$ cat config.mk
export PLATFORM = ihp-sg13g2
export DESIGN_NAME = rgb_sequencer
export DESIGN_NICKNAME = d
export VERILOG_FILES = /design/src/rtl/rgb_sequencer.sv
export SDC_FILE = /design/constraint.sdc
export NUM_CORES = 1
export LEC_CHECK = 0
export BUFFER_PORTS_ARGS = -buffer_cell sg13g2_buf_2
export CELL_PAD_IN_SITES_DETAIL_PLACEMENT = 0
export CELL_PAD_IN_SITES_GLOBAL_PLACEMENT = 1
export CORE_ASPECT_RATIO = 0.9
export CORE_MARGIN = 17
export CORE_UTILIZATION = 54
export DETAILED_ROUTE_END_ITERATION = 8
export PLACE_DENSITY_LB_ADDON = 0.25
export SETUP_SLACK_MARGIN = 0.4
export SYNTH_ARGS = -nofsm -noshare
export SYNTH_HDL_FRONTEND = slang
export SYNTH_SLANG_ARGS = --single-unit
export TNS_END_PERCENT = 10
$ cat constraint.sdc
create_clock -name clock -period 2.15 [get_ports clock]
set_input_delay 0.1075 -clock clock [delete_from_list [all_inputs] [get_ports clock]]
set_output_delay 0.1075 -clock clock [all_outputs]
set_load 0.02 [all_outputs]
$ cat src/rtl/rgb_sequencer.sv
// Steps the RGB PWM duty values through a programmable colour table, holding each
// entry for a programmable number of ticks from an external prescaler.
module rgb_sequencer #(
  parameter int  NUM_ENTRIES     = 8,
  parameter int  COLOR_WIDTH     = 8,
  parameter int  DURATION_WIDTH  = 16,
  parameter int  PRESCALER_WIDTH = 8,
  localparam int IDX_W           = $clog2(NUM_ENTRIES)
) (
  input  logic                       clock,
  input  logic                       reset,
  input  logic                       wr_en,
  input  logic [IDX_W-1:0]           wr_addr,
  input  logic [COLOR_WIDTH-1:0]     wr_red,
  input  logic [COLOR_WIDTH-1:0]     wr_green,
  input  logic [COLOR_WIDTH-1:0]     wr_blue,
  input  logic [DURATION_WIDTH-1:0]  wr_duration,
  input  logic [PRESCALER_WIDTH-1:0] cfg_limit,
  input  logic [IDX_W-1:0]           cfg_last,
  input  logic                       cfg_loop,
  input  logic                       start,
  input  logic                       stop,
  input  logic                       tick,
  output logic [PRESCALER_WIDTH-1:0] presc_limit,
  output logic                       presc_reset,
  output logic [COLOR_WIDTH-1:0]     red,
  output logic [COLOR_WIDTH-1:0]     green,
  output logic [COLOR_WIDTH-1:0]     blue,
  output logic [IDX_W-1:0]           index,
  output logic                       busy,
  output logic                       done
);

  typedef struct packed {
    logic [COLOR_WIDTH-1:0]    red;
    logic [COLOR_WIDTH-1:0]    green;
    logic [COLOR_WIDTH-1:0]    blue;
    logic [DURATION_WIDTH-1:0] duration;
  } entry_t;

  typedef enum logic [1:0] {
    ST_IDLE,
    ST_LOAD,
    ST_HOLD
  } state_t;

  entry_t table_q [NUM_ENTRIES];
  entry_t table_d [NUM_ENTRIES];
  entry_t wr_entry;
  entry_t cur_entry;

  state_t                       state_q, state_d;
  logic [IDX_W-1:0]             index_q, index_d;
  logic [IDX_W-1:0]             last_q, last_d;
  logic                         loop_q, loop_d;
  logic [PRESCALER_WIDTH-1:0]   limit_q, limit_d;
  logic [DURATION_WIDTH-1:0]    remaining_q, remaining_d;
  logic [COLOR_WIDTH-1:0]       red_q, red_d;
  logic [COLOR_WIDTH-1:0]       green_q, green_d;
  logic [COLOR_WIDTH-1:0]       blue_q, blue_d;
  logic                         done_q, done_d;

  assign wr_entry  = {wr_red, wr_green, wr_blue, wr_duration};
  // Table is flop-based so a LOAD in the write cycle naturally sees the old entry.
  assign cur_entry = table_q[index_q];

  always_comb begin
    for (int i = 0; i < NUM_ENTRIES; i++) begin
      table_d[i] = table_q[i];
      if (wr_en && (wr_addr == IDX_W'(i))) begin
        table_d[i] = wr_entry;
      end
    end
  end

  always_ff @(posedge clock) begin
    for (int i = 0; i < NUM_ENTRIES; i++) begin
      if (reset) begin
        table_q[i] <= '0;
      end else begin
        table_q[i] <= table_d[i];
      end
    end
  end

  always_comb begin
    state_d     = state_q;
    index_d     = index_q;
    last_d      = last_q;
    loop_d      = loop_q;
    limit_d     = limit_q;
    remaining_d = remaining_q;
    red_d       = red_q;
    green_d     = green_q;
    blue_d      = blue_q;
    done_d      = 1'b0;

    case (state_q)
      ST_IDLE: begin
        if (start && !stop) begin
          state_d = ST_LOAD;
          index_d = '0;
          last_d  = cfg_last;
          loop_d  = cfg_loop;
          limit_d = (cfg_limit == '0) ? PRESCALER_WIDTH'(1) : cfg_limit;
        end
      end

      ST_LOAD: begin
        if (stop) begin
          state_d = ST_IDLE;
          index_d = '0;
          red_d   = '0;
          green_d = '0;
          blue_d  = '0;
        end else begin
          state_d     = ST_HOLD;
          red_d       = cur_entry.red;
          green_d     = cur_entry.green;
          blue_d      = cur_entry.blue;
          remaining_d = (cur_entry.duration == '0) ? DURATION_WIDTH'(1) : cur_entry.duration;
        end
      end

      ST_HOLD: begin
        if (stop) begin
          state_d = ST_IDLE;
          index_d = '0;
          red_d   = '0;
          green_d = '0;
          blue_d  = '0;
        end else if (tick) begin
          if (remaining_q > DURATION_WIDTH'(1)) begin
            remaining_d = remaining_q - 1'b1;
          end else if (index_q != last_q) begin
            index_d = index_q + 1'b1;
            state_d = ST_LOAD;
          end else if (loop_q) begin
            index_d = '0;
            state_d = ST_LOAD;
          end else begin
            // Natural end of a one-shot sequence; index is left on the last step.
            state_d = ST_IDLE;
            red_d   = '0;
            green_d = '0;
            blue_d  = '0;
            done_d  = 1'b1;
          end
        end
      end

      default: begin
        state_d = ST_IDLE;
      end
    endcase
  end

  always_ff @(posedge clock) begin
    if (reset) begin
      state_q     <= ST_IDLE;
      index_q     <= '0;
      last_q      <= '0;
      loop_q      <= 1'b0;
      limit_q     <= '0;
      remaining_q <= '0;
      red_q       <= '0;
      green_q     <= '0;
      blue_q      <= '0;
      done_q      <= 1'b0;
    end else begin
      state_q     <= state_d;
      index_q     <= index_d;
      last_q      <= last_d;
      loop_q      <= loop_d;
      limit_q     <= limit_d;
      remaining_q <= remaining_d;
      red_q       <= red_d;
      green_q     <= green_d;
      blue_q      <= blue_d;
      done_q      <= done_d;
    end
  end

  // The prescaler is held in reset everywhere but HOLD, so its count is 0 on HOLD entry.
  assign presc_reset = (state_q != ST_HOLD);
  assign presc_limit = limit_q;
  assign busy        = (state_q != ST_IDLE);
  assign red         = red_q;
  assign green       = green_q;
  assign blue        = blue_q;
  assign index       = index_q;
  assign done        = done_q;

endmodule

==> flow_summary.toml, run 1 <==
[cts]
cts_sinks = 381
root_buffer = "buf_8"
clock_latency_ns = 0.33
clockBufferDepth = 3
cts_tree = "built"
path_clk_slew_ns = 0.03
cts_max_level = 3
cts_inserted_buffers = 57

[route]
vias_per_cell = 5.68
first_pass_iters = 5
drc = 0
postRouteWirelength_um = 67300
vias = 14500
ant_nets = 0
wl_per_cell_um = 26.4
dr.first_iter.drc_count = 673

[critical_path]
critPathCaptureType = "register"
crit_required_ns = 2.35
cp_cell_sequence = "buf_8, buf_1, buf_1, buf_1, mux4_1, mux2_1, a22oi_1, nor2_1"
slowest_delay_ns = 0.28
worstPathMaxFanout = 8
cp_top_family = "buffers and inverters"
crit_top_cell = "buf_1"
slowest_stage = "dfrbpq_1"
worstPathArrival_ns = 1.86
worstSetupStartpointType = "register"
critPathKind = "reg -> reg"
crit_buf_inv = 4

[global_routing]
first_global_vias = 15100
grt_pass1_wl_um = 104000
grt_max_degree = 9
antenna_found_initial = 0
grt_usage_pct = 10.4
grt_overflow = 0

[sta]
post-route-min-period_ns = 1.66
worst_slew_pin_slew_ns = 0.804
hold_viol_final = 0
setup_viol = 0
skew_ns = 0.00893
tns_ns = 0
max_freq_mhz = 603
rsz0062_at_grt = "yes"
slew_viol_final = 0
post-route-period-util_pct = 77.2
relSlewSlack_pct = 67.9
fin_ws_ns = 0.490
fanout_violations = 0

[status]
run_status = "finished, final reports clean"

[synth]
synth.avg_cell_area_sq_um = 18.0
synth_xor_area_share_pct = 0.125
synth_comb_area_leader = "simple AND/OR/NAND/NOR gates"
syn_inst = 1937
syn-cell-area_sq_um = 34800
synth_top_area_share_pct = 53.6
yosys_most_used_dff = "dfrbpq_1"
synth_mux_area_share_pct = 10.9
ys_ff_latch = 381
yosys-top-cells-area = "dfrbpq_1 (54%), o21ai_1 (9.0%), mux4_1 (8.8%)"
synth_compound_area_share_pct = 11.1
yosysSeqAreaShare_pct = 53.6
synth_cell_type_count = 38
synth_warnings = 1
synth_common_cells = "dfrbpq_1 (381), nand2_1 (362), o21ai_1 (346)"
synth_top_area_cell = "dfrbpq_1"
synthSimpleGateAreaFrac_pct = 19.0
yosysMostFrequentCell = "dfrbpq_1"

[pwr]
cellPowerDensity_nw_per_um2 = 385
peakVddDrop_mv = 15.7
p_leak_uw = 1.61

[floorplan]
io_pins = 99
fp.dieArea_sq_um = 82900
row_count = 63
core_area_sq_um = 63700
die_h_um = 275
start_util_pct = 54.7
tap_cells = 0
die_w_um = 302

[final_layout]
syn_to_final_growth_pct = 20.2
drive_above_1_share_pct = 7.93
nets = 2609
antenna_cells = 0

[place]
finalWeightedCongestion = 0.464
port_buffers = 98
place_ws_ns = 0.379
dp_hpwl_um = 50400

[job]
max_cap_violations = 0

[min_path]
worst_hold_path_type = "in -> reg"
==> worst paths after layout <==
check	endpoint	startpoint	depth (start not counted)	slack, ns
setup / recovery	green[7]	register	8	0.49
hold / removal	table_q[3][3]	wr_duration[3]	3	0.03
setup reg to reg	green[7]	register	8	0.49
hold reg to reg	table_q[1][13]	table_q[1][13]	2	0.30
==> per-stage QoR <==
step | instances | util, % | area [sq um] | power, uW | hold slack, ns
3_5_place_dp | 2435 | 60.6 | 38600 | 10500 | 0.287
3_3_place_gp | 2435 | 60.6 | 38600 | 10500 | 0.283
6_report | 2547 | 65.7 | 41800 | 16100 | 0.0331
4_1_cts | 2544 | 65.7 | 41800 | 16100 | 0.00603
2_1_floorplan | 2317 | - | 37600 | 10400 | 0.213
5_1_grt | 2547 | 65.7 | 41800 | 16500 | 0.000645
==> cell families after synthesis <==
| family | after synthesis |
|---|---|
| buffers and inverters | 221 |
| and+or+nand+nor | 795 |
| AOI/OAI and AO/OA | 415 |
| DFF | 381 |
| other | 1 |
| xor gates and xnor gates | 3 |
| muxes | 121 |
==> worst register-to-register path: cells and delay by family (launching register included) <==
| family | cells | stage delay (ns) |
|---|---|---|
| multiplexers | 2 | 0.32 |
| buffers and inverters | 4 | 0.79 |
| AND/OR/NAND/NOR | 1 | 0.05 |
| flip-flops | 1 | 0.28 |
| AO/OA/AOI/OAI | 1 | 0.09 |
==> report_power, final <==
group / switching (uW) / internal (uW)
combinational: 381 / 308
sequential: 56.1 / 9790
clock: 2020 / 3570
total: 2460 / 13700
==> registers in the layout, indices dropped and copies added (netlist names), named ones only <==
register / flops
red: 8
green: 8
last_q: 3
state_q: 2
remaining_q: 16
presc_limit: 8
loop_q: 1
blue: 8
done: 1
table_q: 320
index: 3
==> placed cells by master (no fill, tap or decap), drive strengths merged, types with 34 or more instances in the layout <==
cell type | netlist | routed
o21ai | 346 | 346
mux4 | 80 | 80
dfrbpq | 381 | 381
buf | 212 | 391
nor2 | 44 | 44
nand2b | 329 | 329
tiehi | 1 | 381
a21oi | 34 | 34
nand2 | 362 | 362
mux2 | 41 | 41
dlygate4sd3 | 0 | 51
==> layer usage <==
layer,vias to the layer above,wire (um),part of all wire (%),track usage (%)
Metal3,208,30600,45,17.4
Metal5,-,20,0.030,0
Metal2,6513,35600,53,24.9
Metal1,7750,-,-,-
Metal4,2,1070,1.6,0
==> layout make-up <==
cell class              count  area [sq um]
inverters                   9          50.8
clock buffers              58          2410
flip-flops and latches    381         18700
tie cells                 381          2770
multi-input cells        1334         14300
repair buffers            384          3650
fillers                  3061         21800
==> repair_timing <==
item                                   in CTS  in global routing
endpoints found under the hold margin     275                  0
gates resized for setup                     1                  2
hold buffers                               51                  0
setup buffers                               0                  3
pin swaps                                   0                  1
setup endpoints to repair                   1                 22
Power figures use the tool's default switching activity.
==> run 2, diff against run 1 <==
- ABC_AREA: not set -> 1
- CORE_UTILIZATION: 54 -> 44
- clock period: 2.15 -> 1.4 ns (I/O delays scaled with it)
==> run 2 against run 1 <==
  * First-iteration DRC count rose by 20%
  * Largest cell class unchanged
  * Total power rose by 70%
  * Sequential cell count did not move
  * Clock skew fell by 0.0029 ns
  * Largest power group unchanged
==> flow_summary.toml, run 2 <==
[synth]
yosysMostFrequentCell = "nand2_1"
synth_cell_type_count = 33
synth_warnings = 1
yosysSeqAreaShare_pct = 54.1
synth_xor_area_share_pct = 0.337
synthSimpleGateAreaFrac_pct = 23.6
synth_compound_area_share_pct = 13.7
synth_mux_area_share_pct = 0
synth_top_area_cell = "dfrbpq_1"
synth_top_area_share_pct = 54.1
synth_comb_area_leader = "simple AND/OR/NAND/NOR gates"
yosys_most_used_dff = "dfrbpq_1"
synth.avg_cell_area_sq_um = 15.2
syn-cell-area_sq_um = 34500
syn_inst = 2276
yosys-top-cells-area = "dfrbpq_1 (54%), o21ai_1 (11%), nand2_1 (11%)"
synth_common_cells = "nand2_1 (501), o21ai_1 (401), dfrbpq_1 (381)"
ys_ff_latch = 381

[sta]
fin_ws_ns = 0.000870
rsz0062_at_grt = "yes"
tns_ns = 0
setup_viol = 0
slew_viol_final = 0
post-route-period-util_pct = 99.9
relSlewSlack_pct = 84.0
max_freq_mhz = 715
fanout_violations = 0
worst_slew_pin_slew_ns = 0.401
post-route-min-period_ns = 1.40
hold_viol_final = 0
skew_ns = 0.00608

[min_path]
hp-start = "stop"
holdPathStages = 4
min_delay_worst_endpoint = "state_q[1]"
worst_hold_path_type = "in -> reg"

[critical_path]
cp_cell_sequence = "nor2_2, nand3_1, nor4_2, nand3_1, buf_1, a21oi_2, nand4_1, a21oi_2"
crit_required_ns = 1.51
r2r_slack_ns = 0.0009
worstSetupStartpointType = "register"
worstPathMaxFanout = 5
critPathCaptureType = "register"
worstRegToRegCells = 8
slowest_delay_ns = 0.19
r2r_start = "remaining_q[4]"
critPathKind = "reg -> reg"
worstPathArrival_ns = 1.51
slowest_stage = "dfrbpq_2"
r2r_end = "index[2]"

[route]
vias = 16500
first_pass_iters = 4
drc = 0
postRouteWirelength_um = 78800
vias_per_cell = 5.58
ant_nets = 0
wl_per_cell_um = 26.6
dr.first_iter.drc_count = 805

[pwr]
p_comb_share_pct = 9.6
swShare_pct = 18.5
p_seq_share_pct = 56.9
peakVddDrop_mv = 19.9
total_power_uw = 27500
cellPowerDensity_nw_per_um2 = 640
power_switching_uw = 5100
clockPowerShare_pct = 33.5
p_leak_uw = 2.35
internal_power_uw = 22400

[floorplan]
fp.dieArea_sq_um = 98600
die_h_um = 300
start_util_pct = 44.9
io_pins = 99
die_w_um = 329
row_count = 69
core_area_sq_um = 76900
tap_cells = 0

[cts]
clockBufferDepth = 3
cts_tree = "built"
clock_latency_ns = 0.28
cts_inserted_buffers = 57
cts_max_level = 3
root_buffer = "buf_16"
path_clk_slew_ns = 0.03
cts_sinks = 381

[final_layout]
largest_reg_flops = 320
nets = 3026
antenna_cells = 0
final_cell_mix = "nand2_1 (465), o21ai_1 (401), tiehi (381)"
drive_above_1_share_pct = 13.6
regMostFlops = "table_q"
reg_top3 = "table_q x320, remaining_q x16"
final_cell_area_sq_um = 42900
syn_to_final_growth_pct = 24.4
layout_commonest_cell = "nand2_1"
fill_cells = 4331

[place]
port_buffers = 98
place_area_sq_um = 39400
dp_hpwl_um = 59200
place_ws_ns = -0.138
finalWeightedCongestion = 0.523

[job]
max_cap_violations = 0

[global_routing]
grt_overflow = 0
grt_usage_pct = 10.3
grt_max_degree = 9
grt_pass1_wl_um = 120000
antenna_found_initial = 0
first_global_vias = 17000

[status]
run_status = "finished, final reports clean"
[run 2: changes by cell type after synthesis, sizes merged, moves of 29 or more]
cell / before / now
nand2: 362 / 505
buf: 212 / 183
a21oi: 34 / 116
inv: 9 / 177
nor2: 44 / 107
o21ai: 346 / 401
nand2b: 329 / 159
mux2: 41 / 0
mux4: 80 / 0
nand3: 6 / 190
[run 2: kinds of logic (layout without fill, tap and decap cells)]
| logic type | Yosys count | count (layout) |
|---|---|---|
| and+or+nand+nor | 1007 | 1007 |
| AOI/OAI and AO/OA | 519 | 519 |
| DFF | 381 | 381 |
| buffers and inverters | 360 | 668 |
| xor gates and xnor gates | 8 | 8 |
| other | 1 | 381 |
[run 2: layer usage]
metal	wire [um]	global-route usage (%)	vias to the layer above
Metal1	-	-	8664
Metal2	40000	23.8	7604
Metal3	37000	18.0	255
Metal4	1670	0.0344	2
Metal5	49	0	-
[run 2: worst max path at each step]
stage / startpoint / endpoint / slack [ns] / cells after the start
after floorplan: remaining_q[4] / blue[3] / 0.07 / 15
after global placement: remaining_q[4] / blue[4] / -0.11 / 11
after detailed placement: last_q[0] / green[5] / -0.14 / 9
after CTS: remaining_q[4] / blue[3] / -0.07 / 11
after global routing: remaining_q[4] / blue[4] / -0.14 / 11
final: remaining_q[4] / index[2] / 0.0009 / 8
[run 2: power by group through the flow]
stage	Sequential, uW	Clock [uW]	Combinational [uW]
detailed placement	15800	0	2430
CTS	15600	9260	2560
finish	15600	9200	2640
global placement	15700	0	2400
floorplan	15800	0	1610
global route	15700	9640	2920
[run 2: area by class of cell]
type | count | area [sq um] | area share, %
clock buffers | 58 | 2610 | 6.08
repair buffers | 433 | 4590 | 10.7
tie cells | 381 | 2770 | 6.44
inverters | 177 | 989 | 2.30
flip-flops and latches | 381 | 18700 | 43.5
multi-input cells | 1534 | 13300 | 31.0
[run 2: timing repair]
item | 4_1_cts | 5_1_grt
setup buffers | 0 | 11
hold buffers | 13 | 0
gates resized for setup | 45 | 80
cloned | 0 | 0
pin swaps | 21 | 39
setup endpoints to repair | 50 | 65
endpoints found under the hold margin | 13 | 0
[run 2: critical path: cells and delay by family (launching register included)]
kind | cells | cell delay (ns)
AND/OR/NAND/NOR | 5 | 0.60
AO/OA/AOI/OAI | 2 | 0.31
flip-flops | 1 | 0.19
buffers and inverters | 1 | 0.12
[run 2: stage by stage]
stage / hold slack, ns / std cells / util, %
floorplan: 0.174 / 2656 / -
global placement: 0.252 / 2880 / 51.3
detailed placement: 0.256 / 2882 / 51.3
CTS: 0.0378 / 2953 / 55.2
global route: 0.0588 / 2964 / 55.8
finish: 0.0824 / 2964 / 55.8
